Note: the PDK is modified. The flow below ran on IHP SG13G2 with a modified .lib file, in which the cells' delays, pin capacitances and power were randomly rescaled. The results are therefore not those of the original IHP SG13G2. The other PDK files (.lef, .gds, wire RC) are unchanged.

[src/rtl/ram16_arbiter.sv]
// ram16_arbiter: shares one single-port 1-cycle-latency RAM between ports A and B,
// one access per clock, round-robin or A-priority on conflict.
module ram16_arbiter #(
  parameter int ADDR_WIDTH  = 4,
  parameter int DATA_WIDTH  = 16,
  parameter int ROUND_ROBIN = 1
) (
  input  logic                  clk,
  input  logic                  reset,
  input  logic                  a_req,
  input  logic                  a_we,
  input  logic [ADDR_WIDTH-1:0] a_addr,
  input  logic [DATA_WIDTH-1:0] a_wdata,
  output logic                  a_gnt,
  output logic                  a_rvalid,
  output logic [DATA_WIDTH-1:0] a_rdata,
  input  logic                  b_req,
  input  logic                  b_we,
  input  logic [ADDR_WIDTH-1:0] b_addr,
  input  logic [DATA_WIDTH-1:0] b_wdata,
  output logic                  b_gnt,
  output logic                  b_rvalid,
  output logic [DATA_WIDTH-1:0] b_rdata,
  output logic [ADDR_WIDTH-1:0] mem_address,
  output logic [DATA_WIDTH-1:0] mem_in,
  output logic                  mem_load,
  input  logic [DATA_WIDTH-1:0] mem_out
);
  logic last_b_q, last_b_d;
  logic a_own_q, b_own_q;
  always_comb begin
    a_gnt       = !reset && a_req && (!b_req || ROUND_ROBIN == 0 || last_b_q);
    b_gnt       = !reset && b_req && !a_gnt;
    last_b_d    = a_gnt ? 1'b0 : (b_gnt ? 1'b1 : last_b_q);
    mem_address = b_gnt ? b_addr : a_addr;
    mem_in      = b_gnt ? b_wdata : a_wdata;
    mem_load    = a_gnt ? a_we : (b_gnt && b_we);
  end
  always_ff @(posedge clk) begin
    if (reset) begin
      last_b_q <= 1'b1;
      a_own_q  <= 1'b0;
      b_own_q  <= 1'b0;
    end else begin
      last_b_q <= last_b_d;
      a_own_q  <= a_gnt;
      b_own_q  <= b_gnt;
    end
  end
  // A response owed from the edge before reset is suppressed while reset is high.
  assign a_rvalid = a_own_q && !reset;
  assign b_rvalid = b_own_q && !reset;
  assign a_rdata  = mem_out;
  assign b_rdata  = mem_out;
endmodule

[config.mk]
export PLATFORM = ihp-sg13g2
export DESIGN_NAME = ram16_arbiter
export DESIGN_NICKNAME = d
export VERILOG_FILES = /design/src/rtl/ram16_arbiter.sv
export SDC_FILE = /design/constraint.sdc
export NUM_CORES = 1
export LEC_CHECK = 0
export ABC_AREA = 1
export BUFFER_PORTS_ARGS = -buffer_cell sg13g2_buf_2
export CORE_AREA = 24 24 87 90
export DETAILED_ROUTE_END_ITERATION = 6
export DIE_AREA = 0 0 111 114
export GPL_TIMING_DRIVEN = 1
export LIB_FILES = /design/modified/sg13g2_stdcell_typ_1p20V_25C.lib
export PLACE_DENSITY = 0.87
export SLEW_MARGIN = 40
export SYNTH_ARGS = -nofsm -noshare
export SYNTH_HDL_FRONTEND = slang
export SYNTH_SLANG_ARGS = --single-unit
[constraint.sdc]
create_clock -name clk -period 1.15 [get_ports clk]
set_input_delay 0.23 -clock clk [delete_from_list [all_inputs] [get_ports clk]]
set_output_delay 0.23 -clock clk [all_outputs]
set_load 0.005 [all_outputs]
[ihp-sg13g2_excerpts/config.mk]
# From ihp-sg13g2/config.mk (excerpt)
# The design's config.mk overrides what is set with ?=.
export DONT_USE_CELLS += \
sg13g2_lgcp_1 \
sg13g2_sighold \
sg13g2_slgcp_1 \
sg13g2_dfrbp_2
export IO_PLACER_V ?= Metal2
export IO_PLACER_H ?= Metal3
export CORE_MARGIN ?= 17.5
export PLACE_DENSITY ?= 0.65
export MIN_ROUTING_LAYER    ?= Metal2
export MAX_ROUTING_LAYER    ?= Metal5
[ihp-sg13g2_excerpts/tech.lef]
# From ihp-sg13g2/lef/sg13g2_tech.lef (excerpt)
LAYER Metal2
  TYPE ROUTING ;
  DIRECTION VERTICAL ;
  PITCH 0.48 ;
  WIDTH 0.20 ;
END Metal2
LAYER Metal3
  TYPE ROUTING ;
  DIRECTION HORIZONTAL ;
  PITCH 0.42 ;
  WIDTH 0.20 ;
END Metal3
LAYER Metal4
  TYPE ROUTING ;
  DIRECTION VERTICAL ;
  PITCH 0.48 ;
  WIDTH 0.20 ;
END Metal4
LAYER Metal5
  TYPE ROUTING ;
  DIRECTION HORIZONTAL ;
  PITCH 0.42 ;
  WIDTH 0.20 ;
END Metal5
# From ihp-sg13g2/lef/sg13g2_stdcell.lef (excerpt)
SITE CoreSite
  CLASS CORE ;
  SIZE 0.48 BY 3.78 ;
END CoreSite
[ihp-sg13g2_excerpts/setRC.tcl]
# From ihp-sg13g2/setRC.tcl (excerpt)
# kohm/um and pF/um, for estimates until the routed wires are extracted.
set_layer_rc -layer Metal2 -resistance 2.53519E-03 -capacitance 1.69121E-04
set_layer_rc -layer Metal3 -resistance 1.54329E-03 -capacitance 1.82832E-04
set_layer_rc -layer Metal4 -resistance 6.31424E-04 -capacitance 1.66454E-04
set_layer_rc -layer Metal5 -resistance 6.84051E-04 -capacitance 8.57431E-05
set_wire_rc -signal -resistance 2.07259E-03 -capacitance 1.73072E-04
set_wire_rc -clock -resistance 2.48603E-03 -capacitance 1.44812E-04
[ihp-sg13g2_excerpts/modified/cells.lib]
/* modified .lib (not the original values) */
/* An excerpt, not the whole library; the values are the modified ones that the flow read. It holds,
   for a selection of cell families, the type with the most total area after synthesis of the first
   run. Some cells of the worst setup path after synthesis of the first run are included. Delay
   tables are given for some arcs of that path, cut to the rows and columns near its slews and
   loads. Further tables are examples, with their first few index points only. Other cells,
   attributes and tables are omitted. */
/* /design/modified/sg13g2_stdcell_typ_1p20V_25C.lib (modified) */
library (sg13g2_stdcell_typ_1p20V_25C) {
  delay_model : table_lookup;
  capacitive_load_unit (1,pf);
  leakage_power_unit : "1pW";
  time_unit : "1ns";
  voltage_unit : "1V";
  input_threshold_pct_fall : 50;
  input_threshold_pct_rise : 50;
  nom_voltage : 1.2;
  output_threshold_pct_fall : 50;
  output_threshold_pct_rise : 50;
  slew_lower_threshold_pct_fall : 20;
  slew_lower_threshold_pct_rise : 20;
  slew_upper_threshold_pct_fall : 80;
  slew_upper_threshold_pct_rise : 80;
  power_lut_template (POWER_7x7ds1) {
    variable_1 : input_transition_time;
    variable_2 : total_output_net_capacitance;
  }
  lu_table_template (TIMING_DELAY_7x7ds1) {
    variable_1 : input_net_transition;
    variable_2 : total_output_net_capacitance;
  }
  power_lut_template (passive_POWER_7x1ds1) {
    variable_1 : input_transition_time;
  }
  cell (sg13g2_buf_1) {
    area : 7.2576;
    cell_leakage_power : 261.451;
    pin (X) {
      direction : "output";
      function : "A";
      max_capacitance : 0.3;
      internal_power () {
        related_pin : "A";
        rise_power (POWER_7x7ds1) {
          index_1 ("0.0186, 0.0966");
          index_2 ("0.001, 0.0234, 0.039");
          values ( \
            "0.00777161, 0.00832921, 0.00831489", \
            "0.00740255, 0.00785959, 0.00796404" \
          );
        }
      }
    }
    pin (A) {
      direction : "input";
      capacitance : 0.00176544;
    }
  }
  cell (sg13g2_buf_8) {
    area : 23.5872;
    pin (X) {
      direction : "output";
      function : "A";
      max_capacitance : 2.4;
      timing () {
        related_pin : "A";
        timing_sense : positive_unate;
        timing_type : combinational;
        cell_fall (TIMING_DELAY_7x7ds1) {
          index_1 ("0.0186, 0.0966");
          index_2 ("0.001, 0.1872");
          values ( \
            "0.0573671, 0.117011", \
            "0.0911802, 0.151925" \
          );
        }
      }
    }
    pin (A) {
      direction : "input";
      capacitance : 0.00668131;
    }
  }
  cell (sg13g2_dfrbpq_1) {
    area : 48.9888;
    cell_leakage_power : 1026.14;
    pin (Q) {
      direction : "output";
      function : "IQ";
      max_capacitance : 0.3;
      timing () {
        related_pin : "CLK";
        timing_sense : non_unate;
        timing_type : rising_edge;
        cell_rise (TIMING_DELAY_7x7ds1) {
          index_1 ("0.0186, 0.0966");
          index_2 ("0.001, 0.0234");
          values ( \
            "0.190701, 0.270298", \
            "0.236537, 0.316836" \
          );
        }
      }
    }
    pin (CLK) {
      direction : "input";
      capacitance : 0.00265889;
      internal_power () {
        rise_power (passive_POWER_7x1ds1) {
          index_1 ("0.0186, 0.0966, 0.174");
          values ( \
            "0.0185586, 0.0179096, 0.017954" \
          );
        }
      }
    }
    pin (D) {
      direction : "input";
      capacitance : 0.00136284;
    }
    pin (RESET_B) {
      direction : "input";
      capacitance : 0.00488319;
    }
    ff (IQ,IQN) {
      clear : "RESET_B'";
      clocked_on : "CLK";
      next_state : "D";
    }
  }
  cell (sg13g2_inv_1) {
    area : 5.4432;
    cell_leakage_power : 158.138;
    pin (Y) {
      direction : "output";
      function : "!(A)";
      max_capacitance : 0.3;
    }
    pin (A) {
      direction : "input";
      capacitance : 0.00203589;
    }
  }
  cell (sg13g2_inv_4) {
    area : 10.8864;
    pin (Y) {
      direction : "output";
      function : "!(A)";
      max_capacitance : 1.2;
      timing () {
        related_pin : "A";
        timing_sense : negative_unate;
        timing_type : combinational;
        cell_rise (TIMING_DELAY_7x7ds1) {
          index_1 ("0.0186, 0.0966");
          index_2 ("0.001, 0.0936, 0.156");
          values ( \
            "0.0165429, 0.0835655, 0.126538", \
            "0.0307553, 0.125556, 0.170191" \
          );
        }
      }
    }
    pin (A) {
      direction : "input";
      capacitance : 0.00796698;
    }
  }
  cell (sg13g2_nand2_2) {
    area : 10.8864;
    cell_leakage_power : 261.77;
    pin (Y) {
      direction : "output";
      function : "!(A*B)";
      max_capacitance : 0.6;
      timing () {
        related_pin : "A";
        timing_sense : negative_unate;
        timing_type : combinational;
        cell_rise (TIMING_DELAY_7x7ds1) {
          index_1 ("0.0186, 0.0966");
          index_2 ("0.001, 0.0468");
          values ( \
            "0.0171736, 0.0728222", \
            "0.0327364, 0.108656" \
          );
        }
        cell_fall (TIMING_DELAY_7x7ds1) {
          index_1 ("0.0186, 0.0966, 0.174");
          index_2 ("0.001, 0.0468, 0.078");
          values ( \
            "0.0233176, 0.107929, 0.163787", \
            "0.0408779, 0.142703, 0.19924", \
            "0.0507859, 0.172908, 0.232914" \
          );
        }
      }
      internal_power () {
        related_pin : "B";
        rise_power (POWER_7x7ds1) {
          index_1 ("0.0186, 0.0966, 0.174");
          index_2 ("0.001, 0.0468");
          values ( \
            "0.00472025, 0.00512826", \
            "0.0043758, 0.0047923", \
            "0.0047042, 0.00469983" \
          );
        }
      }
    }
    pin (A) {
      direction : "input";
      capacitance : 0.00408188;
    }
    pin (B) {
      direction : "input";
      capacitance : 0.00417058;
    }
  }
  cell (sg13g2_tiehi) {
    area : 7.2576;
    cell_leakage_power : 125.423;
    pin (L_HI) {
      direction : "output";
      function : "1";
    }
  }
}
Results with the modified .lib:
== Word-level counts from Yosys, hierarchy flattened ==
Cells that the tools add are included.
Word-level totals
  register bits after elaboration: 3
  input port bits: 62
  output and inout port bits: 57
  logic and storage cells: 20
Operators by class
  multiplexer cells: 5
  reductions and logical operators: 12
Operators by type and width (number)
  $mux 16: 1
  $logic_and 1x1->1: 7
  $mux 4: 1
  $logic_not 1->1: 3
  $mux 1: 3
  $reduce_bool 2->1: 1
  $logic_or 1x1->1: 1

== Depth between registers and ports, before layout ==
Gate-level depths: netlist of the first run.
  word-level depth: 7
  gate-level depth with buffers: 7
  mapped depth without buffers: 6

== Worst setup path before layout of the first run ==
Ideal clock, no wire load.
  kind: input -> output
  from: input port reset
  to: output port mem_address[0]
  arrival time: 507 ps
  data required time: 920 ps
  setup slack: 413 ps
  cell stages on the path: 7
  buffers on the path: 1
  cell sequence: inv_4 nand2_2 inv_4 nand2_2 buf_8 nand2_2 nand2_2
Between the ends
  longest elaborated chain between the ends: 6
  elaborated cells on any way between the ends: 7
  classes of those cells: 1 x mux; 6 x reduce/logical
Ends and longest elaborated chain
  from (decl): RTL line 9  | input logic reset,
  $logic_not 1->1 (*): RTL line 32, 33
  $logic_and 1x1->1 (2 in a row): RTL line 32  | a_gnt = !reset && a_req && (!b_req || ROUND_ROBIN == 0 || last_b_q);
  $logic_not 1->1: RTL line 33  | b_gnt = !reset && b_req && !a_gnt;
  $logic_and 1x1->1 (*): RTL line 33
  $mux 4 (*): RTL line 35  | mem_address = b_gnt ? b_addr : a_addr;
  to (decl): RTL line 24  | output logic [ADDR_WIDTH-1:0] mem_address,
Every way passes the cells marked *; elsewhere a longest branch is shown, timed or not.

== Worst setup path in the final report of the first run ==
  from: register last_b_q
  to: output port mem_address[1]
Between the ends
  longest elaborated chain between the ends: 5
Ends and longest elaborated chain
  from (decl): RTL line 29  | logic last_b_q, last_b_d;
  from (signal assigned): RTL line 45  | last_b_q <= last_b_d;
  $logic_or 1x1->1: RTL line 32
  $logic_and 1x1->1: RTL line 32
  $logic_not 1->1: RTL line 33
  $logic_and 1x1->1: RTL line 33
  $mux 4: RTL line 35
No other way between the ends.

== The excerpt's cells in the synthesized netlist of the first run ==
Cells by type
  nand2_2: number 39, area 424.6 um^2
  buf_1: number 34, area 246.8 um^2
  dfrbpq_1: number 3, area 147.0 um^2
  buf_8: number 2, area 47.2 um^2
  inv_1: number 8, area 43.5 um^2
  inv_4: number 2, area 21.8 um^2
  tiehi: number 1, area 7.3 um^2
  types not in the excerpt (4): number 35, area 303.0 um^2
  all cells: number 124, area 1241.0 um^2

== Cell delays on the worst setup path before layout of the first run ==
Ideal clock, no wire load.
Start of the path
  kind: input -> output
  input arrival: 0.2300 ns
Arc by arc
  inv_4: pins A to Y, edge in and out fall to rise, input slew 0.0000 ns, fanout 6, load 0.0152 pF, arc delay 0.0224 ns
  nand2_2: pins A to Y, edge in and out rise to fall, input slew 0.0197 ns, fanout 1, load 0.0078 pF, arc delay 0.0362 ns
  inv_4: pins A to Y, edge in and out fall to rise, input slew 0.0301 ns, fanout 4, load 0.0104 pF, arc delay 0.0259 ns
  nand2_2: pins A to Y, edge in and out rise to fall, input slew 0.0202 ns, fanout 4, load 0.0173 pF, arc delay 0.0539 ns
  buf_8: pins A to X, edge in and out fall to fall, input slew 0.0527 ns, fanout 10, load 0.0401 pF, arc delay 0.0848 ns
  nand2_2: pins A to Y, edge in and out fall to rise, input slew 0.0287 ns, fanout 1, load 0.0042 pF, arc delay 0.0232 ns
  nand2_2: pins A to Y, edge in and out rise to fall, input slew 0.0172 ns, fanout 1, load 0.0050 pF, arc delay 0.0304 ns
End of the path
  arrival time: 0.5068 ns
  data required time: 0.9200 ns
  setup slack: 0.4132 ns

Results with the modified .lib:
==> results.txt, run 1 <==
----------------------------------------------------
[Run status]
  Status ... complete, no violations

[Layout]
  Layout area overhead ... 35.8%
  Fraction of layout cells with a size suffix above 1 ... a little under 70%
  Area of all placed cells without fillers ... ~1700 um2
  Net count, final ... 234
  Number of antenna cells inserted ... 0
  Post-layout utilization of the core ... roughly 44%

[Yosys]
  Sequential share of the synthesized area ... a little under an eighth
  Total number of yosys warnings ... 1
  Number of standard cells after synthesis ... 124
  Number of register bits inferred by synthesis ... 3
  Unique cell type count in the Yosys netlist ... 11
  Netlist area before placement ... 1240 um2
  Mean instance size in the synthesized netlist ... 10.0 um2

[Floorplan]
  Total die area ... 12700 um2
  Number of well-tap cells placed ... 0
  Overall die width ... 111 um
  Initial core utilization ... about a third
  I/O pin count ... around 120
  Site Rows ... 16
  Core area ... 3800 um2
  Die boundary height ... ~110 um

[STA]
  Setup repair after global routing missed its margin ... false
  Maximum achievable frequency ... ~970 MHz
  Final WS setup ... between 100 and 150 ps
  Fin. Hold Viols ... 0
  Final count of pins violating max slew ... 0
  Final setup violation count ... 0
  Final worst clock skew ... around 4.0 ps
  Shortest period the worst path allows ... just over 1000 ps
  Worst Max-Slew Pin Slew ... ~130 ps
  Pins over their fanout limit ... 0
  Post-route clock period utilization ... approximately 89%
  Summed negative setup slack over all endpoints ... 0 ps
  Worst slew margin ... between 90% and 100%

[Route]
  First-pass detailed-route iteration total ... 4
  Vias per inst ... about 4.5
  WL per Instance ... around 24 um
  Overall via count from detail_route ... around 770
  DRT Wirelength ... approximately 4100 um
  Drc violations ... 0
  1st-iter DRT viols ... 74
  Routed Antenna Nets ... 0

[Clock network]
  Number of gates resized after CTS ... 0
  Number of buffers inserted during clock tree synthesis ... 3
  H-tree depth ... 1
  Hold-fix buffers, CTS ... 0
  TritonCTS clock tree ... done
  Clock Pin Slew Worst Setup and Hold Paths ... around 30 ps
  Largest buffer count on any clock path ... 2
  Insertion delay of the later-clocked pin in the worst-skew pair ... 120 ps
  Clock Root Buffer ... sg13g2_buf_2
  Clk sink count ... 3
  Post-CTS Setup Repair Bufs ... 0

[Power]
  Combinational group share of total power ... between 30% and 40%
  Switching share of total power ... 19.6%
  Net switching power ... roughly 0.12 mW
  Power per unit of standard cell area ... around 370 nW/um2
  Max VDD drop ... just over 4000 uV
  Sequential share of power ... about two fifths
  Internal cell power ... 0.506 mW
  Leakage power ... 305 nW
  Clock group share of total power ... about 23%

[Setup path]
  Sort of element at the start of the critical path ... flop
  Startpoint-to-endpoint class of the critical path ... reg2out
  Worst Path Required ... between 900 and 1000 ps
  Arrival time at the worst endpoint ... roughly 800 ps
  CP Capture Type ... primary output
  Worst Path Max Fanout ... 8

[GRT]
  Global-route congestion overflow total ... 0
  Maximum number of pins on one net before global-route repair ... 9
  Global-route total usage across every layer ... 4.39%
  First-pass GRT wire length ... around 5700 um
  Antenna violations before repair ... 0
  Number of global-route vias before repair ... 827

[Placement]
  Post-DP HPWL ... around 3700 um
  Worst slack after detailed placement ... roughly 140 ps
  Final GP Congestion ... slightly above 0.6
  Port Buf Inserts ... 70
  Placed cell area ... 1640 um2

[Run]
  Number of maximum-capacitance constraint violations ... 0

[Worst hold path]
  Kind of path behind the tightest hold check ... in2reg

----------------------------------------------------
[state kept, by name, indices dropped and copies added (netlist names)]
name,cells
a_own_q,1
b_own_q,1
last_b_q,1
[cell families (layout without fill, tap and decap cells)]
group | count (synthesis) | in the layout | synth area share (%)
buffers and inverters | 48 | 93 | 30.4
flip-flops | 3 | 3 | 11.8
other | 1 | 3 | 0.585
AND/OR/NAND/NOR | 72 | 72 | 57.2
[layout by cell type (no fill, tap or decap)]
| cell | n |
|---|---|
| sg13g2_buf_1 | 9 |
| sg13g2_buf_2 | 73 |
| sg13g2_buf_4 | 1 |
| sg13g2_dfrbpq_1 | 3 |
| sg13g2_inv_1 | 8 |
| sg13g2_inv_4 | 2 |
| sg13g2_nand2_1 | 9 |
| sg13g2_nand2_2 | 39 |
| sg13g2_nand3_1 | 23 |
| sg13g2_nand4_1 | 1 |
| sg13g2_tiehi | 3 |
[critical path: stages, from the launching register on]
cell	delay, ps
sg13g2_dfrbpq_1	220
sg13g2_nand2_2	70
sg13g2_nand2_2	80
sg13g2_buf_1	160
sg13g2_nand2_2	50
sg13g2_nand2_2	30
sg13g2_buf_2	70
[layout make-up]
class	count	area, um2
fill	263	2120
multi-input combinational	72	709
timing repair buffer	79	700
sequential	3	147
inverter	10	65.3
clock buffer	4	41.7
tie	3	21.8
[synth_stat cells]
library cell | number | area [um2]
sg13g2_buf_8 | 2 | 47.2
sg13g2_buf_1 | 34 | 247
sg13g2_nand3_1 | 23 | 209
sg13g2_dfrbpq_1 | 3 | 147
sg13g2_inv_4 | 2 | 21.8
sg13g2_nand4_1 | 1 | 10.9
sg13g2_nand2_2 | 39 | 425
sg13g2_inv_1 | 8 | 43.5
sg13g2_buf_2 | 2 | 18.1
sg13g2_nand2_1 | 9 | 65.3
sg13g2_tiehi | 1 | 7.26
[routing by layer]
layer | wire [um] | global-route usage (%) | vias to the layer above
Metal1 | - | - | 441
Metal2 | 1990 | 10.2 | 318
Metal3 | 2120 | 7.59 | 12
Metal4 | 28 | 0.116 | 0
Metal5 | 0 | 0 | -
[power groups by stage]
stage | Clock [mW] | Combinational [mW] | Sequential [mW]
after floorplan | 0 | 0.132 | 0.251
after global placement | 0 | 0.231 | 0.252
after detailed placement | 0 | 0.235 | 0.252
after CTS | 0.146 | 0.236 | 0.250
after global routing | 0.153 | 0.255 | 0.251
final | 0.146 | 0.233 | 0.250
[through the flow]
step                cells  power (mW)  hold WS [ps]
floorplan             126       0.384           332
global placement      167       0.482           403
detailed placement    167       0.487           414
CTS                   171       0.632           303
global route          171       0.659           313
finish                171       0.629           299
[worst paths after layout]
check / cells past startpoint / slack, ps / start / to
worst min-delay path: 3 / 300 / a_req / a_own_q$_SDFF_PP0_
worst max register to register: 4 / 450 / last_b_q$_SDFFE_PP1P_ / b_own_q$_SDFF_PP0_
worst max-delay path: 6 / 120 / last_b_q$_SDFFE_PP1P_ / mem_address[1]
worst min register to register: 4 / 420 / last_b_q$_SDFFE_PP1P_ / last_b_q$_SDFFE_PP1P_
(Power assumes the default switching activity.)
==> run 2, diff against run 1 <==
BUFFER_PORTS_ARGS = not set   (was -buffer_cell sg13g2_buf_2)
CORE_AREA = 18 18 81 84   (was 24 24 87 90)
DIE_AREA = 0 0 99 102   (was 0 0 111 114)
DONT_BUFFER_PORTS = 1   (was not set)
PLACE_DENSITY = 0.52   (was 0.87)
Results with the modified .lib:
==> run 2 against run 1 <==
Net effect:
- hold slack worse by 77 ps
- cell count shrank 42%
- global-route usage decreased by 0.27 points
- wire length down 23%
- die area decreased by 20%
- clock power fell by 4%
- critical path depth shrank 1
- register-to-register slack about the same
- first-iteration DRC count shrank 62%
- clock skew is 3.4 ps lower
- highest routed layer unchanged
- fmax grew 4.5%
==> results.txt, run 2 (synthesis results as in run 1) <==
----------------------------------------------------
[Layout]
  Fraction of layout cells with a size suffix above 1 ... 45.0% (-22 points)
  Net count, final ... 163 (-30%)
  Highest-count cells in the layout ignoring fill and taps ... sg13g2_nand2_2, sg13g2_nand3_1, sg13g2_nand2_1
  Number of antenna cells inserted ... 0 (unchanged)
  Regs by FF count ... a_own_q (1), b_own_q (1), last_b_q (1)
  Post-layout utilization of the core ... 26.0% (-18 points)
  Layout filler cell count ... 299 (+14%)
  Layout area overhead ... -15.9%
  Commonest non-fill, non-tap cell in the layout ... sg13g2_nand2_2

[Power]
  Leakage power ... 399 nW (+31%)
  Max VDD drop ... 4060 uV (-1.1%)
  Power after layout ... 0.504 mW (-20%)
  Power per unit of standard cell area ... 483 nW/um2 (+29%)

[STA]
  Worst slew margin ... 94.1% (-0.54 points)
  Summed negative setup slack over all endpoints ... 0 ps (unchanged)
  Final worst clock skew ... 0.630 ps (-3.35 ps)
  Post-route clock period utilization ... 85.5% (-3.9 points)
  Setup repair after global routing missed its margin ... false
  Final count of pins violating max slew ... 0 (unchanged)
  Maximum achievable frequency ... 1020 MHz (+4.5%)
  Shortest period the worst path allows ... 984 ps (-44.3 ps)
  Worst Max-Slew Pin Slew ... 148 ps (+13.6 ps)
  Fin. Hold Viols ... 0 (unchanged)
  Final setup violation count ... 0 (unchanged)
  Pins over their fanout limit ... 0 (unchanged)

[Placement]
  Post-DP HPWL ... 2930 um (-22%)
  Final GP Congestion ... 0.549 (-9.3%)
  Port Buf Inserts ... 0 (-100%)

[Floorplan]
  Core area ... 4010 um2 (+5.4%)
  Overall die width ... 99 um (-11%)
  Initial core utilization ... 31.0% (-1.7 points)
  Die boundary height ... 102 um (-11%)
  Total die area ... 10100 um2 (-20%)
  I/O pin count ... 119 (unchanged)
  Site Rows ... 17 (+1)
  Number of well-tap cells placed ... 0 (unchanged)

[Clock network]
  TritonCTS clock tree ... done
  H-tree depth ... 1 (unchanged)
  Largest buffer count on any clock path ... 2 (unchanged)
  Clk sink count ... 3 (unchanged)
  Insertion delay of the later-clocked pin in the worst-skew pair ... 110 ps (about the same)
  Number of gates resized after CTS ... 0 (unchanged)
  Post-CTS Setup Repair Bufs ... 0 (unchanged)
  Number of buffers inserted during clock tree synthesis ... 3 (unchanged)
  Clock Pin Slew Worst Setup and Hold Paths ... 30 ps (about the same)
  Clock Root Buffer ... sg13g2_buf_2
  Hold-fix buffers, CTS ... 0 (unchanged)

[Route]
  Drc violations ... 0 (unchanged)
  First-pass detailed-route iteration total ... 4 (unchanged)
  WL per Instance ... 31.9 um (+32%)
  DRT Wirelength ... 3190 um (-23%)
  Overall via count from detail_route ... 554 (-28%)
  1st-iter DRT viols ... 28 (-62%)
  Routed Antenna Nets ... 0 (unchanged)
  Vias per inst ... 5.54 (+23%)

[Setup path]
  Arrival time at the worst endpoint ... 750 ps (-50 ps)
  Worst Path Max Fanout ... 8 (unchanged)
  Timing endpoint of the critical path ... mem_in[1]
  CP Capture Type ... primary output
  Flop2flop setup slack ... 440 ps (about the same)
  Beginning of the critical path ... last_b_q$_SDFFE_PP1P_
  Reg2Reg Capture Point ... b_own_q$_SDFF_PP0_
  Startpoint-to-endpoint class of the critical path ... reg2out
  Cell count of the worst reg-to-reg path ... 4 (unchanged)
  Sort of element at the start of the critical path ... flop
  Worst Path Required ... 920 ps (about the same)
  Start of the worst register-to-register path ... last_b_q$_SDFFE_PP1P_

[GRT]
  Antenna violations before repair ... 0 (unchanged)
  First-pass GRT wire length ... 4440 um (-22%)
  Number of global-route vias before repair ... 593 (-28%)
  Metal4 capacity usage during global routing ... 0.235% (+0.12 points)
  Maximum number of pins on one net before global-route repair ... 9 (unchanged)
  Grt Metal3 use ... 6.80% (-0.79 points)
  Grt Metal2 use ... 9.73% (-0.45 points)
  Global-route total usage across every layer ... 4.12% (-0.27 points)
  Highest-utilization routing layer at the global route stage ... Metal2
  Global-route congestion overflow total ... 0 (unchanged)

[Worst hold path]
  Kind of path behind the tightest hold check ... in2reg

[Run]
  Number of maximum-capacitance constraint violations ... 0 (unchanged)

[Run status]
  Status ... complete, no violations

----------------------------------------------------
run 2: changes by cell type in the layout (fill, tap and decap cells not counted), sizes merged:
cell | previous run | this run
buf | 83 | 12
run 2: final cells by class:
class	instances	area, um2	share of cell area, %
multi-input combinational	72	709	68.0
sequential	3	147	14.1
tie	3	21.8	2.09
clock buffer	4	41.7	4.00
inverter	10	65.3	6.26
timing repair buffer	8	58.1	5.57
run 2: layer usage:
| metal | vias to the layer above | share of wire [%] | routed length [um] |
|---|---|---|---|
| Metal1 | 299 | - | - |
| Metal2 | 234 | 49 | 1560 |
| Metal3 | 21 | 50 | 1590 |
| Metal4 | 0 | 1.1 | 35 |
| Metal5 | - | 0 | 0 |
run 2: worst min-delay path by stage:
stage,from,to,slack (ps),depth (start not counted)
finish,a_req,a_own_q$_SDFF_PP0_,220,2
global route,a_req,a_own_q$_SDFF_PP0_,230,2
CTS,a_req,a_own_q$_SDFF_PP0_,220,2
detailed placement,a_req,a_own_q$_SDFF_PP0_,350,2
global placement,a_req,a_own_q$_SDFF_PP0_,350,2
floorplan,a_req,a_own_q$_SDFF_PP0_,330,2
run 2: stage by stage:
stage	setup WS, ps	area [um2]	hold WS (ps)	instances
after CTS	150	1040	224	100
after floorplan	413	1260	332	126
after global routing	79.3	1040	233	100
after global placement	236	1000	346	96
after detailed placement	203	1000	346	96
final	166	1040	223	100
run 2: where the power goes:
part | internal [mW] | switching, mW | total (mW)
Clock | 0.111 | 0.0283 | 0.140
Combinational | 0.0498 | 0.0642 | 0.114
Sequential | 0.249 | 0.00139 | 0.250
run 2: worst max-delay path, cell delays in order (launching register included):
cell and delay (ps):
sg13g2_dfrbpq_1 210, sg13g2_nand2_2 30, sg13g2_buf_1 110, sg13g2_buf_1 150, sg13g2_nand3_1 100, sg13g2_nand2_2 50
==> run 3, diff against run 2 <==
MAX_ROUTING_LAYER = Metal4   (was not set)
PLACE_DENSITY = not set   (was 0.52)
PLACE_DENSITY_LB_ADDON = 0.3   (was not set)
Results with the modified .lib:
==> run 3 against run 2 <==
Net effect:
- flip-flop and latch count unchanged
- first-iteration DRC count decreased by 25%
- clock skew grew 0.80 ps
- via count grew 0.72%
- register-to-register slack lost 30 ps
- critical endpoint is now mem_in[7]
==> results.txt, run 3 (synthesis results as in run 1) <==
----------------------------------------------------
[Clock network]
  Hold-fix buffers, CTS ... 0 (unchanged)
  Insertion delay of the later-clocked pin in the worst-skew pair ... 120 ps (about the same)
  H-tree depth ... 1 (unchanged)
  Clock Root Buffer ... sg13g2_buf_2
  Number of gates resized after CTS ... 0 (unchanged)
  Clk sink count ... 3 (unchanged)
  TritonCTS clock tree ... done
  Largest buffer count on any clock path ... 2 (unchanged)
  Post-CTS Setup Repair Bufs ... 0 (unchanged)
  Number of buffers inserted during clock tree synthesis ... 3 (unchanged)
  Clock Pin Slew Worst Setup and Hold Paths ... 30 ps (about the same)

[Setup path]
  Worst path max stage delay ... 220 ps (about the same)
  Worst Path Required ... 920 ps (about the same)
  Startpoint-to-endpoint class of the critical path ... reg2out
  Critical-path top delay cell ... sg13g2_dfrbpq_1
  Cell type with the highest occurrence count on the critical path ... sg13g2_nand2_2
  Cell-by-cell listing of the critical path ... nand2_2 > nand2_2 > buf_1 > nand2_2 > nand2_2
  Sort of element at the start of the critical path ... flop
  Arrival time at the worst endpoint ... 760 ps (about the same)
  CP Capture Type ... primary output
  Worst Path Max Fanout ... 8 (unchanged)

[STA]
  Fin. Hold Viols ... 0 (unchanged)
  Post-route worst hold slack ... 222 ps (-0.220 ps)
  Final WS setup ... 164 ps (-2.46 ps)
  Post-route clock period utilization ... 85.7% (+0.21 points)
  Maximum achievable frequency ... 1010 MHz (-0.25%)
  Worst Max-Slew Pin Slew ... 136 ps (-12.7 ps)
  Setup repair after global routing missed its margin ... false
  Summed negative setup slack over all endpoints ... 0 ps (unchanged)
  Worst slew margin ... 94.6% (+0.51 points)
  Final count of pins violating max slew ... 0 (unchanged)
  Final worst clock skew ... 1.43 ps (+0.796 ps)
  Pins over their fanout limit ... 0 (unchanged)
  Shortest period the worst path allows ... 986 ps (+2.46 ps)
  Final setup violation count ... 0 (unchanged)

[Route]
  Routed Antenna Nets ... 0 (unchanged)
  DRT Wirelength ... 3250 um (+1.8%)
  1st-iter DRT viols ... 21 (-25%)
  First-pass detailed-route iteration total ... 2 (-2)
  Vias per inst ... 5.52 (-0.28%)
  Drc violations ... 0 (unchanged)
  Overall via count from detail_route ... 558 (+0.72%)
  WL per Instance ... 32.1 um (+0.81%)

[Power]
  Switching share of total power ... 19.2% (+0.58 points)
  Combinational group share of total power ... 22.3% (-0.3 points)
  Max VDD drop ... 3300 uV (-19%)
  Power per unit of standard cell area ... 484 nW/um2 (+0.22%)
  Sequential share of power ... 49.2% (-0.4 points)
  Power after layout ... 0.509 mW (+0.92%)
  Clock group share of total power ... 28.5% (+0.7 points)
  Internal cell power ... 0.411 mW (+0.20%)
  Leakage power ... 399 nW (-0.15%)
  Net switching power ... 0.0977 mW (+4.1%)

[Layout]
  Layout filler cell count ... 295 (-1.3%)
  Layout area overhead ... -15.4%
  Net count, final ... 164 (+0.61%)
  Number of antenna cells inserted ... 0 (unchanged)
  Regs by FF count ... a_own_q (1), b_own_q (1), last_b_q (1)
  Highest-count cells in the layout ignoring fill and taps ... sg13g2_nand2_2, sg13g2_nand3_1, sg13g2_nand2_1, sg13g2_buf_1, sg13g2_inv_1
  Commonest non-fill, non-tap cell in the layout ... sg13g2_nand2_2
  Sequential cell area in the final layout ... 147 um2 (unchanged)
  Area occupied by multi-input gates ... 709 um2 (unchanged)
  Area of all placed cells without fillers ... 1050 um2 (+0.70%)
  Fraction of layout cells with a size suffix above 1 ... 44.6% (-0.45 points)

[Placement]
  Post-DP HPWL ... 2960 um (+0.87%)
  Placed cell area ... 1010 um2 (+0.72%)
  Final GP Congestion ... 0.690 (+26%)
  Port Buf Inserts ... 0 (unchanged)
  Worst slack after detailed placement ... 237 ps (+33.9 ps)

[GRT]
  Antenna violations before repair ... 0 (unchanged)
  First-pass GRT wire length ... 4450 um (+0.32%)
  Global-route total usage across every layer ... 5.80% (+1.7 points)
  Global-route congestion overflow total ... 0 (unchanged)
  Maximum number of pins on one net before global-route repair ... 9 (unchanged)
  Number of global-route vias before repair ... 578 (-2.5%)

[Floorplan]
  Core area ... 4010 um2 (unchanged)
  Number of well-tap cells placed ... 0 (unchanged)
  Initial core utilization ... 31.0% (unchanged)
  Site Rows ... 17 (unchanged)
  Overall die width ... 99 um (unchanged)
  Die boundary height ... 102 um (unchanged)
  I/O pin count ... 119 (unchanged)
  Total die area ... 10100 um2 (unchanged)

[Run status]
  Status ... complete, no violations

[Worst hold path]
  Kind of path behind the tightest hold check ... in2reg

[Run]
  Number of maximum-capacitance constraint violations ... 0 (unchanged)

----------------------------------------------------
==> run 3: power groups by stage <==
stage / combinational, mW / sequential, mW / clock (mW)
floorplan: 0.132 / 0.251 / 0
global placement: 0.113 / 0.252 / 0
detailed placement: 0.117 / 0.252 / 0
CTS: 0.117 / 0.250 / 0.144
global route: 0.130 / 0.250 / 0.149
finish: 0.114 / 0.250 / 0.145
==> run 3: worst max-delay path, delay by kind of cell, from the launching register on <==
family | cells | cell delay, ps
flops | 1 | 220
simple gates | 4 | 260
buf+inv | 1 | 160
==> run 3: path summary, 6_finish.rpt <==
kind | startpoint | end | slack (ps) | cells past startpoint
setup reg to reg | last_b_q$_SDFFE_PP1P_ | b_own_q$_SDFF_PP0_ | 410 | 4
hold reg to reg | last_b_q$_SDFFE_PP1P_ | last_b_q$_SDFFE_PP1P_ | 410 | 4
hold / removal | a_req | a_own_q$_SDFF_PP0_ | 220 | 2
setup / recovery | last_b_q$_SDFFE_PP1P_ | mem_in[7] | 160 | 5
==> run 3: per-stage QoR <==
stage | util, % | cells
detailed placement | 25.2 | 97
floorplan | - | 126
global route | 26.2 | 101
global placement | 25.2 | 97
finish | 26.2 | 101
CTS | 26.2 | 101
==> run 3: routing by layer <==
metal   global-route usage [%]  part of all wire, %  up-vias  wire length [um]
Metal5                       -                    0        -                 0
Metal3                    6.73                   50        5              1610
Metal2                    10.2                   50      249              1620
Metal4                   0.188                 0.28        0                 9
Metal1                       -                    -      304                 -
==> run 3: layout make-up <==
type	instances	share of cell area [%]
Multi-Input combinational cell	72	67.5
Clock buffer	4	3.97
Sequential cell	3	14.0
Tie cell	3	2.07
Timing Repair Buffer	9	6.22
Inverter	10	6.22
